## src/rtl/uart_cmd_parser_pkg.sv

```systemverilog
// Shared types and constants for the UART command parser.
// Frame: SOF, L, CMD, L-1 payload bytes, EOF.
package uart_cmd_parser_pkg;

   localparam int DATA_W   = 8;
   localparam int NIBBLE_W = 4;

   typedef logic [DATA_W-1:0]   data_t;
   typedef logic [NIBBLE_W-1:0] nibble_t;

   typedef enum logic [7:0] {
      CMD_SET_N  = 8'h01,
      CMD_CLEAR  = 8'h02,
      CMD_LOAD_A = 8'h03,
      CMD_LOAD_B = 8'h04
   } cmd_t;

   localparam data_t SOF = 8'hFE;
   localparam data_t EOF = 8'hEF;

   typedef enum logic [2:0] {
      ST_IDLE,
      ST_LEN,
      ST_CMD,
      ST_PAYLOAD,
      ST_TAIL,
      ST_EXEC
   } state_t;

   // Is L legal for this command? Unknown commands are never legal.
   function automatic logic cmd_len_ok(input data_t cmd, input data_t len);
      logic ok;
      ok = 1'b0;
      case (cmd)
         8'h01:        ok = (len == 8'd2);
         8'h02:        ok = (len == 8'd1);
         8'h03, 8'h04: ok = (len != 8'd0);
         default:      ok = 1'b0;
      endcase
      return ok;
   endfunction

endpackage

```

## src/rtl/uart_cmd_parser_timeout.sv

```systemverilog
// Idle-gap watchdog: counts cycles since the last restart while enabled.
// expired is suppressed when restart is high in the same cycle.
module rx_timeout_counter #(
   parameter int TIMEOUT = 1000000
) (
   input  logic clk,
   input  logic rst,
   input  logic enable,
   input  logic restart,
   output logic expired
);

   localparam int CW = $clog2(TIMEOUT + 1);

   logic [CW-1:0] count;

   always_ff @(posedge clk) begin
      if (rst || !enable || restart)
         count <= '0;
      else if (!expired)
         count <= count + CW'(1);
   end

   assign expired = enable && !restart && (count == CW'(TIMEOUT - 1));

endmodule

```

## src/rtl/uart_cmd_parser.sv

```systemverilog
// Framed command decoder feeding the matrix-vector processor.
// All outputs are registered: effects appear one cycle after the byte.
module uart_cmd_parser
   import uart_cmd_parser_pkg::*;
#(
   parameter int DW        = 8,
   parameter int NW        = 4,
   parameter int MAX_N     = 8,
   parameter int DEFAULT_N = 2,
   parameter int TIMEOUT   = 1000000
) (
   input  logic          clk,
   input  logic          rst,
   input  logic [DW-1:0] rx_data,
   input  logic          rx_valid,
   input  logic          full_A,
   output logic [DW-1:0] uart,
   output logic          push_A,
   output logic          push_B,
   output logic [NW-1:0] N,
   output logic          clear,
   output logic          frame_ok,
   output logic          frame_err
);

   state_t        state, state_nx;
   logic [DW-1:0] len, len_nx;
   cmd_t          cmd, cmd_nx;
   logic [DW-1:0] rem, rem_nx;
   logic [DW-1:0] shadow, shadow_nx;
   logic          ovf, ovf_nx;
   logic [NW-1:0] n_nx;
   logic [DW-1:0] uart_nx;
   logic          push_a_nx, push_b_nx, clear_nx;
   logic          ok_nx, err_nx;
   logic          expired;
   logic          n_legal;

   rx_timeout_counter #(
      .TIMEOUT(TIMEOUT)
   ) u_timeout (
      .clk    (clk),
      .rst    (rst),
      .enable (state != ST_IDLE),
      .restart(rx_valid),
      .expired(expired)
   );

   assign n_legal = (shadow != '0) && (shadow <= DW'(MAX_N));

   always_ff @(posedge clk) begin
      if (rst) begin
         state     <= ST_IDLE;
         len       <= '0;
         cmd       <= CMD_SET_N;
         rem       <= '0;
         shadow    <= '0;
         ovf       <= 1'b0;
         N         <= NW'(DEFAULT_N);
         uart      <= '0;
         push_A    <= 1'b0;
         push_B    <= 1'b0;
         clear     <= 1'b0;
         frame_ok  <= 1'b0;
         frame_err <= 1'b0;
      end else begin
         state     <= state_nx;
         len       <= len_nx;
         cmd       <= cmd_nx;
         rem       <= rem_nx;
         shadow    <= shadow_nx;
         ovf       <= ovf_nx;
         N         <= n_nx;
         uart      <= uart_nx;
         push_A    <= push_a_nx;
         push_B    <= push_b_nx;
         clear     <= clear_nx;
         frame_ok  <= ok_nx;
         frame_err <= err_nx;
      end
   end

   always_comb begin
      state_nx  = state;
      len_nx    = len;
      cmd_nx    = cmd;
      rem_nx    = rem;
      shadow_nx = shadow;
      ovf_nx    = ovf;
      n_nx      = N;
      uart_nx   = uart;
      push_a_nx = 1'b0;
      push_b_nx = 1'b0;
      clear_nx  = 1'b0;
      ok_nx     = 1'b0;
      err_nx    = 1'b0;

      unique case (state)
         // EXEC lasts one cycle; a byte landing there starts the next frame
         ST_IDLE, ST_EXEC: begin
            state_nx = ST_IDLE;
            if (rx_valid && rx_data == SOF) begin
               state_nx = ST_LEN;
               ovf_nx   = 1'b0;
            end
         end
         ST_LEN: if (rx_valid) begin
            if (rx_data == '0) begin
               err_nx   = 1'b1;
               state_nx = ST_IDLE;
            end else begin
               len_nx   = rx_data;
               state_nx = ST_CMD;
            end
         end
         ST_CMD: if (rx_valid) begin
            cmd_nx = cmd_t'(rx_data);
            if (!cmd_len_ok(rx_data, len)) begin
               err_nx   = 1'b1;
               state_nx = ST_IDLE;
            end else if (len == DW'(1)) begin
               state_nx = ST_TAIL;
            end else begin
               rem_nx   = len - DW'(1);
               state_nx = ST_PAYLOAD;
            end
         end
         ST_PAYLOAD: if (rx_valid) begin
            rem_nx = rem - DW'(1);
            if (rem == DW'(1))
               state_nx = ST_TAIL;
            case (cmd)
               CMD_LOAD_A: begin
                  if (full_A) begin
                     ovf_nx = 1'b1;
                  end else begin
                     push_a_nx = 1'b1;
                     uart_nx   = rx_data;
                  end
               end
               CMD_LOAD_B: begin
                  push_b_nx = 1'b1;
                  uart_nx   = rx_data;
               end
               CMD_SET_N: shadow_nx = rx_data;
               default: ;
            endcase
         end
         ST_TAIL: if (rx_valid) begin
            if (rx_data != EOF) begin
               err_nx   = 1'b1;
               state_nx = ST_IDLE;
            end else begin
               state_nx = ST_EXEC;
               case (cmd)
                  CMD_SET_N: begin
                     if (n_legal) begin
                        n_nx  = shadow[NW-1:0];
                        ok_nx = 1'b1;
                     end else begin
                        err_nx = 1'b1;
                     end
                  end
                  CMD_CLEAR: begin
                     clear_nx = 1'b1;
                     ok_nx    = 1'b1;
                  end
                  default: begin
                     ok_nx  = !ovf;
                     err_nx = ovf;
                  end
               endcase
            end
         end
         default: state_nx = ST_IDLE;
      endcase

      // A byte in the expiry cycle wins, so only a silent gap aborts
      if (!rx_valid && expired && state != ST_IDLE && state != ST_EXEC) begin
         err_nx   = 1'b1;
         state_nx = ST_IDLE;
      end
   end

endmodule
```

## config.mk

```make
export PLATFORM = asap7
export DESIGN_NAME = uart_cmd_parser
export DESIGN_NICKNAME = d
export VERILOG_FILES = /design/src/rtl/uart_cmd_parser_pkg.sv /design/src/rtl/uart_cmd_parser_timeout.sv /design/src/rtl/uart_cmd_parser.sv
export SDC_FILE = /design/constraint.sdc
export NUM_CORES = 1
export LEC_CHECK = 0
export BUFFER_PORTS_ARGS = -buffer_cell BUFx2_ASAP7_75t_R
export CORE_MARGIN = 0.75
export CORE_UTILIZATION = 43
export CORNER = BC
export DETAILED_ROUTE_END_ITERATION = 10
export MAX_ROUTING_LAYER = M5
export PLACE_DENSITY = 0.64
export SYNTH_ARGS = -nofsm -noshare
export SYNTH_HDL_FRONTEND = slang
export SYNTH_HIERARCHICAL = 1
export SYNTH_MINIMUM_KEEP_SIZE = 0
export SYNTH_SLANG_ARGS = --single-unit
```

## constraint.sdc

```tcl
# times in ps, capacitances in fF
create_clock -name clk -period 310 [get_ports clk]
set_clock_uncertainty 10 [all_clocks]
set_input_delay 62 -clock clk [delete_from_list [all_inputs] [get_ports clk]]
set_output_delay 62 -clock clk [all_outputs]
set_load 5 [all_outputs]
```

Yosys cells after proc, flatten, opt, wreduce, memory -nomap -nowiden --
Cells that the tools add are included.
Operators by class: add/sub/neg operators 3, $lt $le $gt $ge 1, eq/ne operators 31, mux-type cells 41, bitwise logic cells 6, reductions and logical operators 34
Operator list (count):
- $eq A8 B2 Y1 const B | 5
- $mux W8 | 5
- $eq A8 B1 Y1 const B | 4
- $pmux W8 S2 | 2
- $mux W3 | 8
- $ne A2 B2 Y1 const B | 11
- $add A20 B1 Y20 const B | 1
- $eq A20 B20 Y1 const B | 1
- $reduce_and A5 Y1 | 4
- $mux W1 | 19
- $eq A8 B3 Y1 const B | 2
- $reduce_bool A8 Y1 | 2
- $sub A8 B1 Y8 const B | 2
- $pmux W3 S5 | 1
- $eq A8 B8 Y1 const B | 1
- $le A8 B4 Y1 const B | 1
- $logic_not A8 Y1 | 1
- $ne A8 B8 Y1 const B | 1
- $reduce_or A4 Y1 | 2
- $logic_and A1 B1 Y1 | 7
- $eq A3 B2 Y1 const B | 2
- $eq A3 B3 Y1 const B | 2
- $not A1 Y1 | 6
- $pmux W1 S2 | 3
- other kinds (14) | 23
Word-level totals: register bits after elaboration 73

Depth between registers and ports, before layout --
Gate-level depths: netlist of run 1.
depth after elaboration 9, gate-level depth with buffers 11

Cells and area by module --
The synthesis of run 1 kept the hierarchy.
By module, submodules not included:
- uart_cmd_parser | instances 1, cells an instance 343, area each 43.798 µm², sequential area each 15.455 µm²
- rx_timeout_counter | instances 1, cells an instance 101, area each 13.603 µm², sequential area each 5.832 µm²

Worst setup path before layout of run 1 --
No wires, ideal clock.
path type register to register, start register state[1], end register state[1], setup time 10.1 ps, arrival time 223.1 ps, required time 289.9 ps, setup slack 66.8 ps, cell stages (with the launch flop) 11, buffers on the path 2, cells stage by stage DFFHQNx1 -> BUFx2 -> AND3x1 -> INVx1 -> AND4x1 -> AND4x1 -> AND3x1 -> BUFx2 -> AND3x1 -> NOR2x1 -> OA211x2
Between the ends: longest elaborated chain between the ends 7
RTL lines:
- start: declaration | line uart_cmd_parser.sv:26 | state_t state, state_nx;
- start signal: assignment | line uart_cmd_parser.sv:67 | state <= state_nx;
- $reduce_bool A3 Y1 | line uart_cmd_parser.sv:44 | .enable (state != ST_IDLE),
- $logic_and A1 B1 Y1 (2 in series) | line uart_cmd_parser_timeout.sv:24 | assign expired = enable && !restart && (count == CW'(TIMEOUT - 1));
- named net expired | line uart_cmd_parser.sv:36 | logic expired;
- $logic_and A1 B1 Y1 (3 in series) | line uart_cmd_parser.sv:179 | if (!rx_valid && expired && state != ST_IDLE && state != ST_EXEC) begin
- $reduce_or A2 Y1 (no line)
The timed path passes the listed nets, and every way through them passes these cells. A chain may end at the register's enable or synchronous reset.

Worst setup path in the final report of run 1 --
Same ends and word-level chain as after synthesis.

==> results of run 1 <==
## area by class of cell
cell class	count	area, sq um
clock inverters	3	0.2916
well taps	84	2.449
flip-flops and latches	73	21.29
multi-input cells	292	31.35
fillers	661	68.37
repair buffers	33	2.479
clock buffers	13	2.100
inverters	48	2.114
## worst min path at each step
stage	startpoint	endpoint	slack [ps]	depth (start not counted)
after CTS	full_A	push_A	11	2
after floorplan	u_timeout/count[14]	u_timeout/count[14]	36	2
after global placement	u_timeout/count[14]	u_timeout/count[14]	38	2
final	full_A	push_A	14	2
after detailed placement	u_timeout/count[14]	u_timeout/count[14]	38	2
after global routing	full_A	push_A	10	2
## power groups by stage
stage / logic [mW] / clock network (mW) / registers, mW
after floorplan: 0.0267 / 0 / 0.369
after global placement: 0.0331 / 0 / 0.370
after detailed placement: 0.0333 / 0 / 0.370
after CTS: 0.0334 / 0.332 / 0.356
after global routing: 0.0350 / 0.345 / 0.355
final: 0.0332 / 0.329 / 0.356
## layout by cell type, fill, tap and decap left out, types with 2 or more instances in the layout
master	synthesis	routed
NOR2x1_ASAP7_75t_R	15	15
OR2x2_ASAP7_75t_R	10	10
AO21x1_ASAP7_75t_R	12	12
AND5x2_ASAP7_75t_R	2	2
AOI221x1_ASAP7_75t_R	2	2
BUFx2_ASAP7_75t_R	18	29
OR4x1_ASAP7_75t_R	9	9
OA21x2_ASAP7_75t_R	11	11
OR2x4_ASAP7_75t_R	3	3
XOR2x2_ASAP7_75t_R	11	11
BUFx3_ASAP7_75t_R	9	5
NAND3x1_ASAP7_75t_R	2	2
AND3x1_ASAP7_75t_R	26	26
XNOR2x2_ASAP7_75t_R	5	5
AND4x1_ASAP7_75t_R	15	15
DFFHQNx1_ASAP7_75t_R	73	73
BUFx24_ASAP7_75t_R	0	2
INVx1_ASAP7_75t_R	47	47
AOI211x1_ASAP7_75t_R	3	3
AND5x1_ASAP7_75t_R	3	3
AND4x2_ASAP7_75t_R	2	2
AOI21x1_ASAP7_75t_R	4	4
OA211x2_ASAP7_75t_R	44	44
OR5x1_ASAP7_75t_R	5	5
AND2x2_ASAP7_75t_R	10	10
BUFx4_ASAP7_75t_R	0	9
NAND2x1_ASAP7_75t_R	51	51
AO32x1_ASAP7_75t_R	2	2
OR3x1_ASAP7_75t_R	18	18
OAI21x1_ASAP7_75t_R	12	12
OAI22x1_ASAP7_75t_R	2	2
## logic make-up (layout without fill, tap and decap cells)
| family | after synthesis | in the layout |
|---|---|---|
| AND/OR/NAND/NOR | 178 | 178 |
| AO/OA/AOI/OAI | 98 | 98 |
| buffers and inverters | 79 | 97 |
| flip-flops | 73 | 73 |
| XOR/XNOR | 16 | 16 |
## state kept, by name, summed over array words and instances (netlist names)
signal / cells
frame_err: 1
rem: 8
shadow: 8
state: 3
clear: 1
cmd: 8
push_A: 1
len: 8
ovf: 1
u_timeout/count: 20
N: 4
uart: 8
frame_ok: 1
push_B: 1
## metrics by stage
step | utilization (%) | setup WS (ps) | hold WS [ps] | instance area [sq um]
after detailed placement | 45.75 | 49.41 | 38.37 | 59.68
after global placement | 45.75 | 53.65 | 37.72 | 59.68
after global routing | 47.59 | 46.13 | 10.11 | 62.07
final | 47.59 | 56.94 | 13.51 | 62.07
after floorplan | - | 66.81 | 36.35 | 57.40
after CTS | 47.59 | 57.74 | 10.80 | 62.07
## layer usage
metal	vias up	share of wire (%)
M2	2149	44
M5	0	2.7
M4	27	6.3
M3	177	47
M1	1577	-
M7	-	0
M6	0	0
## worst reg2reg max path: cells and delay by family, from the launching register on
| kind | cells | stage delay, ps |
|---|---|---|
| compound gates | 1 | 32 |
| buf+inv | 1 | 8 |
| flops | 1 | 65 |
| simple gates | 6 | 140 |
==> flow_results.org, run 1 <==
** Run status
- Run status :: finished, final reports clean

** Synthesis
- A synthesized cell averages 0.1293 sq um.
- For this run, the leading register cell type out of synthesis is DFFHQNx1_ASAP7_75t_R.
- In this run the cell area of the synthesized design comes to 57.40 sq um.
- Synth top cells by count :: 73 x DFFHQNx1_ASAP7_75t_R, 51 x NAND2x1_ASAP7_75t_R, 47 x INVx1_ASAP7_75t_R, 44 x OA211x2_ASAP7_75t_R, 26 x AND3x1_ASAP7_75t_R
- By area, the combinational part of the netlist is dominated by simple AND/OR/NAND/NOR gates.
- Area share of the largest cell type after synthesis :: 37.08%
- By instance count, the leading cell after synthesis is DFFHQNx1_ASAP7_75t_R.
- The number of different library cells used by synthesis comes to 45.
- Adder-cell share of the synthesized area :: 0%
- After Yosys synthesis, XOR and XNOR cells account for 4.470% of the synthesized area.
- Synthesized instance count :: 444
- The synthesized netlist devotes 20.29% of its cell area to compound gates.
- Total of warnings raised by yosys :: 33
- When the netlist entered floorplanning its net count stood at 456.
- #FFs+latches synth :: 73
- Synth async-reset ratio :: 0%
- Most area-hungry cell type in the Yosys netlist :: DFFHQNx1_ASAP7_75t_R
- By area the synthesized netlist is led by DFFHQNx1_ASAP7_75t_R 37%, OA211x2_ASAP7_75t_R 8.9%, NAND2x1_ASAP7_75t_R 7.8%.
- The synthesized netlist devotes 29.85% of its cell area to simple gates.
- Share of the yosys chip area belonging to registers :: 37.08%

** Critical path
- Highest cell delay on the worst timing path :: 65 ps
- CP Depth :: 8
- Worst flop-to-flop path startpoint :: state[1]
- Startpoint type of the worst setup path :: flip-flop
- In this run the worst path has a maximum fanout of 11.
- Critical path cell sequence :: AND3x1 > INVx1 > AND4x1 > AND4x1 > AND3x1 > AND3x1 > NOR2x1 > OA211x2
- In this design, the critical path's most frequently occurring cell is AND3x1_ASAP7_75t_R.
- The worst register-to-register path ends at state[1].
- In this design, the largest share of critical-path delay is due to simple AND/OR/NAND/NOR gates.
- Nature of the critical path endpoint :: flip-flop
- Launching element of the worst setup path :: state[1]
- Critical Path RT :: 348 ps
- Reg-to-reg setup timing slack :: 57 ps
- The number of buffers and inverters on the critical path is 1.
- Slowest-stage cell, CP :: DFFHQNx1_ASAP7_75t_R
- At the worst endpoint, the arrival time is 291 ps.
- The setup path with the least slack is of type flip-flop to flip-flop.
- The worst register-to-register path has a depth of 8.
- Following the worst setup path forward leads to its endpoint at state[1].

** CTS
- Clock insertion delay at the later pin of the skew report :: 48 ps
- Num CTS Buffers :: 9
- Library cell used as clock root buffer :: BUFx4_ASAP7_75t_R
- Post-cts gate resize count :: 0
- TritonCTS clock tree :: done
- Post-CTS setup buffer count :: 0
- After clock tree synthesis, the flow added hold-fix buffers numbering 0.
- For this design, the sink count on the clock tree is 73.
- Largest buffer count on any clock path :: 2
- CTS H-tree lvls :: 3
- Worst-path clk slew :: 18 ps

** Timing
- Dividing the final minimum period by the clock period gives 81.63%.
- The number of max-slew violations in the final report came to 0.
- Setup violations remaining at the end of the flow were counted as 0.
- Number of hold violations in the final report :: 0
- Sum of negative setup slack :: 0 ps
- At the pin with the least slew margin, the transition time is 104.6 ps.
- Setup repair after global routing missed its margin :: false
- Shortest period the worst path allows :: 253.1 ps
- Measured against its own limit, the worst slew margin works out to 67.31%.
- For this run, the top clock speed supported by timing is 3.952 GHz.

** Floorplan
- Core Area :: 130.4 sq um
- The floorplan has 42 rows.
- Count of boundary I/O pins :: 29
- In this run the horizontal extent of the chip is 13.05 um.
- Die Footprint :: 170.4 sq um
- Starting density of the core :: 44.01%
- Die height :: 13.05 um

** Placed design
- Input and output buffers added on the ports amount to 28.
- After legalization and detailed placement, the total HPWL measured 706.6 um.
- Routability-driven placement finished with a final weighted congestion of 0.6204.
- Placed cells :: 530

** GRT
- Summed over all layers, the global routing overflow is 0.
- For this run, global-route usage on M4 was measured as 1.868%.
- GR M2 Demand/Resource :: 19.41%
- In the global route stage, M3 resource usage came out at 14.51%.
- Vias in the first global route :: 3,604
- After global routing, the most crowded layer is M2.
- Entering global routing, the biggest net connects 34 pins.
- In the global route stage, overall resource usage came out at 10.28%.
- Wire length of the first global-routing pass :: 1690 um

** Final layout
- Antenna cells :: 0
- Excluding fillers, the count of instances in the completed layout stands at 546.
- Of the cells placed in the final design, the portion with a size suffix greater than 1 is 34.20%.
- Area Growth Syn to Fin :: 8.129%
- In the final design database the tool counted 469 nets.

** Drt
- M3 routed WL :: 474 um
- The routed layout has 3,930 vias.
- Post-route DRC :: 0
- Via-to-Cell Ratio :: 7.198
- For this run, the detailed router's first-pass iteration total came to 4.
- Sum of routed wire length over all layers :: 1015 um
- M4 WL :: 64 um
- The count of nets left with antenna violations once routing finished came out at 0.
- Wl on M2 :: 448 um
- Dividing the detail-routed wire length by the instance count gives 1.859 um.
- In this run, the number of DRC markers left after iteration 0 of detailed routing was 100.

** Power and ir drop
- Net switching is 22.64% of the power.
- For this design the ratio of total power to cell area is 11,570 nW/um^2.
- Combinational group share of total power :: 4.6%
- The clock network accounts for 45.8% of the total power.
- The share of total power dissipated in sequential elements is 49.6%.
- Lkg Pwr :: 40.73 nW
- Power after layout :: 717.9 uW
- For this design the total switching power over the nets is 162.6 uW.
- Internal power comes to 555.3 uW.
- Highest ir drop seen on vdd :: 4.132 mV

** Min path
- The tightest min-delay check is of the primary input to flip-flop type.

** Job
- Max Cap Viol :: 0
Note: power is estimated with default switching activity, not from simulation.
==> inputs of run 2 (changes only) <==
ABC_AREA = 1   (was default)
clock period = 240 ps   (was 310 ps; I/O delays follow)
==> run 2 against run 1 <==
  * Final area is 20% higher
  * Maximum frequency increased by 12%
  * Die area increased by 14%
  * Sequential share of layout area fell by 5.8 points
  * Largest power group unchanged
==> flow_results.org, run 2 <==
** Run status
- Run status: finished, final reports clean (unchanged).

** Drt
- The initial DRC count came to 39 (was 100).
- The remaining antenna violation count after routing was 0 (unchanged).
- M4 WL :: 50 um (was 64 um)
- WL/cell :: 1.627 um (was 1.859 um)
- Via-to-Cell Ratio :: 6.341 (was 7.198)
- M3 routed WL :: 541 um (was 474 um)
- Number of iterations in the first detailed-routing pass :: 2 (was 4)
- The topmost layer with routed signal wires is M5 (unchanged).
- The final routed wirelength across all metal layers was 1134 um (was 1015 um).
- The routed length on M2 was 515 um (was 448 um).
- The total number of vias is 4,420 (was 3,930).
- The total DRC errors in the routed layout came to 0 (unchanged).

** Synthesis
- Area share of the largest cell type after synthesis :: 31.93% (was 37.08%)
- The most used flip-flop cell after synthesis is DFFHQNx1_ASAP7_75t_R (unchanged).
- Synthesized instance count :: 552 (was 444)
- The XOR/XNOR share of the synthesized area is 2.908% (was 4.470%).
- Synth top cells by count :: 74 x INVx1_ASAP7_75t_R, 73 x DFFHQNx1_ASAP7_75t_R, 69 x NOR2x1_ASAP7_75t_R, 65 x NAND2x1_ASAP7_75t_R, 53 x AOI21x1_ASAP7_75t_R (was 73 x DFFHQNx1_ASAP7_75t_R, 51 x NAND2x1_ASAP7_75t_R, 47 x INVx1_ASAP7_75t_R, 44 x OA211x2_ASAP7_75t_R, 26 x AND3x1_ASAP7_75t_R)
- The netlist area before placement came to 66.67 sq um (was 57.40 sq um).
- The unique cell type count in the Yosys netlist was 35 (was 45).
- The number of nets produced by synthesis was 564 (was 456).
- Most area-hungry cell type in the Yosys netlist :: DFFHQNx1_ASAP7_75t_R (unchanged)
- Share of the yosys chip area belonging to registers :: 31.93% (was 37.08%)
- Post-Synthesis Mean Instance Area :: 0.1208 sq um (was 0.1293 sq um)
- The async set-reset flop share out of synthesis came to 0% (unchanged).
- The main combinational cell family by area after synthesis is simple AND/OR/NAND/NOR gates (unchanged).
- Most common cell in the netlist :: INVx1_ASAP7_75t_R (was DFFHQNx1_ASAP7_75t_R)
- The number of warnings reported in the yosys synthesis log came to 33 (unchanged).
- The number of register bits inferred by synthesis came to 73 (unchanged).
- Complex-gate fraction of the synthesized area :: 22.20% (was 20.29%)
- The share of synthesized cell area in full adder, half adder and majority cells is 0% (unchanged).
- Most area-consuming cells after synthesis: DFFHQNx1_ASAP7_75t_R 32%, AOI21x1_ASAP7_75t_R 9.3%, NOR2x1_ASAP7_75t_R 9.1% (was DFFHQNx1_ASAP7_75t_R 37%, OA211x2_ASAP7_75t_R 8.9%, NAND2x1_ASAP7_75t_R 7.8%).
- Share of synthesized cell area in and, or, nand and nor gates :: 35.08% (was 29.85%)

** Placed design
- The placer's final routability congestion estimate is 0.6173 (was 0.6204).
- The quantity of I/O buffers inserted on ports is 28 (unchanged).
- The cell area after placement came to 72.29 sq um (was 59.68 sq um).
- Worst setup timing slack at the placement stage :: 9.213 ps (was 49.41 ps)
- The HPWL after detailed placement is 909.4 um (was 706.6 um).

** Final layout
- Number of flip-flops in the largest register :: 20 (unchanged)
- The number of antenna diodes came to 0 (unchanged).
- Final net count :: 614 (was 469)
- Area Growth Syn to Fin :: 12.01% (was 8.129%)
- Total of fill cells in the finished design :: 817 (was 661)
- Highest-count cells in the layout ignoring fill and taps: 74 x INVx1_ASAP7_75t_R, 73 x DFFHQNx1_ASAP7_75t_R, 69 x NOR2x1_ASAP7_75t_R (was 73 x DFFHQNx1_ASAP7_75t_R, 51 x NAND2x1_ASAP7_75t_R, 47 x INVx1_ASAP7_75t_R).
- Layout Cell Area excl Fill :: 74.68 sq um (was 62.07 sq um)
- The utilization after layout was 49.49% (was 47.59%).
- The most common cell after layout, fill and taps aside was INVx1_ASAP7_75t_R (was DFFHQNx1_ASAP7_75t_R).
- Fraction of layout instances using a drive strength above 1 :: 26.85% (was 34.20%)
- The register with the most flip-flops is u_timeout/count (unchanged).

** Critical path
- The nature of the critical path startpoint was a flip-flop (unchanged).
- The delay contributed by the slowest stage of the critical path is 52 ps (was 65 ps).
- The count of buffering cells on the critical path with inverters included was 3 (was 1).
- Arrival time worst endpoint :: 256 ps (was 291 ps)
- Highest fanout seen on the critical path :: 16 (was 11)
- Nature of the critical path endpoint :: flip-flop (unchanged)
- Critical Path RT :: 270 ps (was 348 ps)
- Reg-to-reg setup timing slack :: 14 ps (was 57 ps)
- Critical path cell sequence :: INVx1 > AND3x4 > INVx3 > OR5x1 > BUFx3 > AOI21x1 > OA21x2 (was AND3x1 > INVx1 > AND4x1 > AND4x1 > AND3x1 > AND3x1 > NOR2x1 > OA211x2)
- Slowest-stage cell, CP :: DFFHQNx1_ASAP7_75t_R (unchanged)
- Kind of critical path :: flip-flop to flip-flop (unchanged)
- The largest delay contributor family on the critical path is buffers and inverters (was simple AND/OR/NAND/NOR gates).

** CTS
- The CTS tree is done (unchanged).
- The clock slew at the register clock pins of the worst setup and hold paths came to 20 ps (was 18 ps).
- The number of sinks driven by the clock tree came to 73 (unchanged).
- Largest buffer count on any clock path :: 2 (unchanged)
- The number of buffers created by CTS came to 9 (unchanged).
- Clock insertion delay at the later pin of the skew report :: 48 ps (about the same)
- The CTS H-tree depth was 3 (unchanged).
- The clock tree root driver cell is BUFx4_ASAP7_75t_R (unchanged).

** Floorplan
- Count of boundary I/O pins :: 29 (unchanged)
- The starting density of the core is 44.18% (was 44.01%).
- Row cnt :: 45 (was 42)
- The area of the die is 194.7 sq um (was 170.4 sq um).
- The area of the core region came to 150.9 sq um (was 130.4 sq um).
- The die boundary height came to 13.95 um (was 13.05 um).
- The width of the die is 13.95 um (was 13.05 um).

** Timing
- Sum of negative setup slack :: 0 ps (unchanged)
- The final hold violation count is 0 (unchanged).
- The transition time at the pin with the least slew margin is 68.14 ps (was 104.6 ps).
- The clock period minus final worst setup slack is 225.6 ps (was 253.1 ps).
- The maximum frequency from static timing analysis came to 4.432 GHz (was 3.952 GHz).
- Setup repair after global routing missed its margin: false (unchanged).
- The minimum setup slack in the final design is 14.38 ps (was 56.94 ps).
- Final setup violating endpoints :: 0 (unchanged)
- The headroom to the max-slew limit was 78.71% (was 67.31%).
- Fraction of the cycle the final worst path needs :: 94.01% (was 81.63%)
- The number of max-slew violations in the final report is 0 (unchanged).

** GRT
- Total routing resource utilization after global routing :: 10.08% (was 10.28%)
- The via count of the first global-routing pass came to 4,301 (was 3,604).
- Pin count of the biggest net entering global routing :: 17 (was 34)
- Residual overflow from global routing :: 0 (unchanged)
- The global-route wire length before repair came to 1947 um (was 1690 um).

** Power and ir drop
- Highest ir drop seen on vdd :: 4.334 mV (was 4.132 mV)
- Power Dens Cells :: 12,350 nW/um^2 (was 11,570 nW/um^2)
- Power after layout :: 922.6 uW (was 717.9 uW)
- The total leakage power came to 48.91 nW (was 40.73 nW).

** Job
- The number of max-cap violations was 0 (unchanged).

** Min path
- Worst min-delay path class :: primary input to flip-flop (unchanged)
[run 2: cell count changes after synthesis, sizes merged, moves of 13 or more]
cell	previous run	this run
BUF	31	18
AOI21	4	53
NOR2	16	82
NAND2	52	73
OR3	20	2
INV	48	82
OAI21	12	30
OA211	44	7
[run 2: cell type report]
class | instances | area [sq um] | share of cell area, %
well taps | 90 | 2.624 | 3.514
clock buffers | 13 | 2.027 | 2.714
clock inverters | 3 | 0.2916 | 0.3905
inverters | 82 | 3.762 | 5.037
repair buffers | 57 | 4.564 | 6.111
flip-flops and latches | 73 | 21.29 | 28.50
multi-input cells | 379 | 40.12 | 53.73
[run 2: worst register-to-register path: cells and delay by family (launching register included)]
kind | cells | stage delay (ps)
AND/OR/NAND/NOR | 2 | 61
flip-flops | 1 | 52
buffers and inverters | 3 | 63
AO/OA/AOI/OAI | 2 | 33
[run 2: path summary, 6_finish.rpt]
check                                    startpoint                   to  cells after the start
worst min-delay path                     rx_data[7]            shadow[7]                      2
worst min register to register  u_timeout/count[17]  u_timeout/count[17]                      1
worst max-delay path                       state[1]            shadow[5]                      7
worst max register to register             state[1]            shadow[5]                      7
[run 2: metrics by stage]
step / hold WS, ps / instances
6_report: 5.834 / 697
3_3_place_gp: 26.20 / 680
4_1_cts: 0.2737 / 696
5_1_grt: 1.879 / 697
2_1_floorplan: 25.47 / 552
3_5_place_dp: 26.70 / 680
[run 2: report_power, final]
part	leakage [nW]	switching, mW	internal (mW)
registers	12.0	0.00121	0.458
logic	34.9	0.0351	0.0195
clock network	2.00	0.180	0.229
[run 2: what timing repair did]
action / 4_1_cts / 5_1_grt
hold endpoints to repair: 0 / 1
gates resized for setup: 0 / 0
setup buffers: 0 / 0
hold buffers: 0 / 1
[run 2: logic make-up (layout without fill, tap and decap cells)]
group	Yosys count	count (layout)
xor+xnor	12	12
buf+inv	100	155
compound gates	133	133
flops	73	73
simple gates	234	234
[run 2: metal layers]
layer	vias to the layer above	track usage, %
M1	1872	-
M5	0	2.617
M2	2405	18.47
M7	-	-
M4	31	1.702
M3	112	14.94
M6	0	-
==> inputs of run 3 (changes only) <==
HOLD_SLACK_MARGIN = 15.0   (was default)
==> run 3 against run 2 <==
  * Hold slack improved by 13 ps
  * Die area unchanged
  * Sequential share of layout area down 0.28 points
  * Clock-buffer cell count unchanged
  * Global-route usage grew 0.057 points
  * Wire length is 0.97% higher
  * Via count grew 1.3%
==> flow_results.org, run 3 (synthesis results as in run 2) <==
** Critical path
- Critical path cell sequence: INVx1 > AND3x4 > INVx3 > OR5x1 > BUFx3 > AOI21x1 > OA21x2 (unchanged).
- Launching element of the worst setup path :: state[1] (unchanged)
- The type of the setup path with the least slack was flip-flop to flip-flop (unchanged).
- Highest fanout seen on the critical path :: 16 (unchanged)
- The largest delay contributor family on the critical path is buffers and inverters (unchanged).
- The nature of the critical path startpoint is a flip-flop (unchanged).
- Arrival time worst endpoint :: 256 ps (about the same)
- The count of buffering cells on the critical path with inverters included is 3 (unchanged).
- Reg-to-reg setup timing slack :: 14 ps (about the same)
- The critical path capture point type was a flip-flop (unchanged).
- Worst flop-to-flop path startpoint :: state[1] (unchanged)
- Critical Path RT :: 270 ps (about the same)
- The cell at the slowest stage of the critical path is DFFHQNx1_ASAP7_75t_R (unchanged).
- The delay contributed by the slowest stage of the critical path is 52 ps (about the same).

** CTS
- The clock latency at the later pin of the worst-skew pair was 48 ps (about the same).
- Largest buffer count on any clock path :: 2 (unchanged)
- The buffers inserted during post-CTS setup optimization was 0 (unchanged).
- CTS H-tree lvls :: 3 (unchanged)
- Post-cts gate resize count :: 0 (unchanged)
- The number of buffers created by CTS came to 9 (unchanged).
- The CTS tree is done (unchanged).
- Sink Count :: 73 (unchanged)
- The clock slew at the register clock pins of the worst setup and hold paths is 20 ps (about the same).
- Library cell used as clock root buffer :: BUFx4_ASAP7_75t_R (unchanged)

** Floorplan
- The width of the die is 13.95 um (unchanged).
- Starting density of the core :: 44.18% (unchanged)
- The I/O pin count is 29 (unchanged).
- The area of the core region came to 150.9 sq um (unchanged).
- Row cnt :: 45 (unchanged)
- Die height :: 13.95 um (unchanged)
- The area of the die was 194.7 sq um (unchanged).

** Timing
- Number of hold violations in the final report :: 0 (unchanged)
- The headroom to the max-slew limit was 78.82% (was 78.71%).
- Setup repair after global routing missed its margin :: false (unchanged)
- Sum of negative setup slack :: 0 ps (unchanged)
- Final Max Tran Viols :: 0 (unchanged)
- The maximum frequency from static timing analysis came to 4.429 GHz (was 4.432 GHz).
- The minimum setup slack in the final design is 14.21 ps (was 14.38 ps).
- The clock period minus final worst setup slack was 225.8 ps (was 225.6 ps).
- The fraction of the cycle the final worst path needs came to 94.08% (was 94.01%).
- Final setup violating endpoints :: 0 (unchanged)
- The transition time at the pin with the least slew margin is 67.76 ps (was 68.14 ps).

** Power and ir drop
- Proportion of total power due to net switching :: 23.42% (was 23.43%)
- Cell Int Power :: 709.0 uW (was 706.3 uW)
- The part of the total power dissipated in the clock network came to 44.1% (was 44.3%).
- Sequential group share of total power :: 49.6% (was 49.7%)
- The total leakage power was 49.34 nW (was 48.91 nW).
- Power Dens Cells :: 12,280 nW/um^2 (was 12,350 nW/um^2)
- The maximum vdd drop is 4.336 mV (was 4.334 mV).
- The portion of total power attributed to combinational logic is 6.3% (was 5.9%).
- The net switching power of the design came to 216.8 uW (was 216.2 uW).
- Power after layout :: 925.9 uW (was 922.6 uW)

** Min path
- Worst min-delay path class :: primary input to flip-flop (unchanged)
- The beginning of the worst hold path is rx_data[2] (was rx_data[7]).

** Final layout
- Highest-count cells in the layout ignoring fill and taps: 74 x INVx1_ASAP7_75t_R, 73 x DFFHQNx1_ASAP7_75t_R, 69 x NOR2x1_ASAP7_75t_R (unchanged).
- Final net count :: 624 (was 614)
- Fraction of layout instances using a drive strength above 1 :: 28.04% (was 26.85%)
- Antenna cells :: 0 (unchanged)
- The register with the most flip-flops is u_timeout/count (unchanged).
- The area overhead of the layout relative to synthesis came to 13.10% (was 12.01%).
- The most common cell after layout, fill and taps aside was INVx1_ASAP7_75t_R (unchanged).
- The utilization after layout was 49.97% (was 49.49%).
- Number of flip-flops in the largest register :: 20 (unchanged)

** GRT
- The global-route congestion overflow total was 0 (unchanged).
- Pin count of the biggest net entering global routing :: 17 (unchanged)
- Total routing resource utilization after global routing :: 10.13% (was 10.08%)
- The via count of the first global-routing pass was 4,334 (was 4,301).
- Wire length of the first global-routing pass :: 1957 um (was 1947 um)

** Drt
- Vias :: 4,477 (was 4,420)
- The total DRC errors in the routed layout came to 0 (unchanged).
- The routed length per placed instance was 1.620 um (was 1.627 um).
- Number of iterations in the first detailed-routing pass :: 2 (unchanged)
- Via-to-Cell Ratio :: 6.332 (was 6.341)
- Count of antenna-violating nets left after detailed routing :: 0 (unchanged)
- The final routed wirelength across all metal layers came to 1145 um (was 1134 um).
- The initial DRC count came to 39 (unchanged).

** Placed design
- The setup slack at placement came to 9.213 ps (unchanged).
- Post-DP HPWL :: 909.4 um (unchanged)
- Buffers on Ports :: 28 (unchanged)
- Global placement routability congestion :: 0.6173 (unchanged)

** Job
- The number of max-cap violations came to 0 (unchanged).

** Run status
- Run status: finished, final reports clean (unchanged).
run 3: cell count changes in the layout (fill, tap and decap cells not counted):
cell               previous run  this run
BUFx2_ASAP7_75t_R            29        39
run 3: power by group through the flow:
stage,Sequential (mW),Combinational [mW],Clock (mW)
floorplan,0.477,0.0393,0
global placement,0.477,0.0545,0
detailed placement,0.477,0.0545,0
CTS,0.459,0.0579,0.415
global route,0.458,0.0615,0.428
finish,0.459,0.0583,0.409
run 3: layout make-up:
| type | instances | area (sq um) |
|---|---|---|
| fill | 817 | 75.50 |
| multi-input combinational | 379 | 40.12 |
| sequential | 73 | 21.29 |
| timing repair buffer | 67 | 5.293 |
| inverter | 82 | 3.762 |
| tap | 90 | 2.624 |
| clock buffer | 13 | 2.027 |
| clock inverter | 3 | 0.2916 |
run 3: layer usage:
metal,global-route usage (%),wire (um),up-vias
M2,18.49,512,2427
M5,2.682,29,0
M3,15.07,547,123
M4,1.702,55,35
M7,-,0,-
M6,-,0,0
M1,-,-,1892
run 3: timing repair:
item                       CTS  global route
hold endpoints to repair    10             2
setup endpoints to repair    0             0
hold buffers                 9             2
run 3: tightest hold or removal path, delay by kind of cell:
family	cells	cell delay (ps)
buffers and inverters	2	26
AO/OA/AOI/OAI	1	16
run 3: through the flow:
step	hold slack (ps)	cells	area [sq um]
final	18.84	707	75.41
after floorplan	25.47	552	66.67
after global placement	26.20	680	72.29
after CTS	15.78	705	75.26
after detailed placement	26.70	680	72.29
after global routing	16.39	707	75.41
run 3: worst paths after layout:
kind | to | depth (start not counted)
hold reg to reg | u_timeout/count[17] | 1
hold / removal | shadow[2] | 3
setup / recovery | shadow[5] | 7
setup reg to reg | shadow[5] | 7
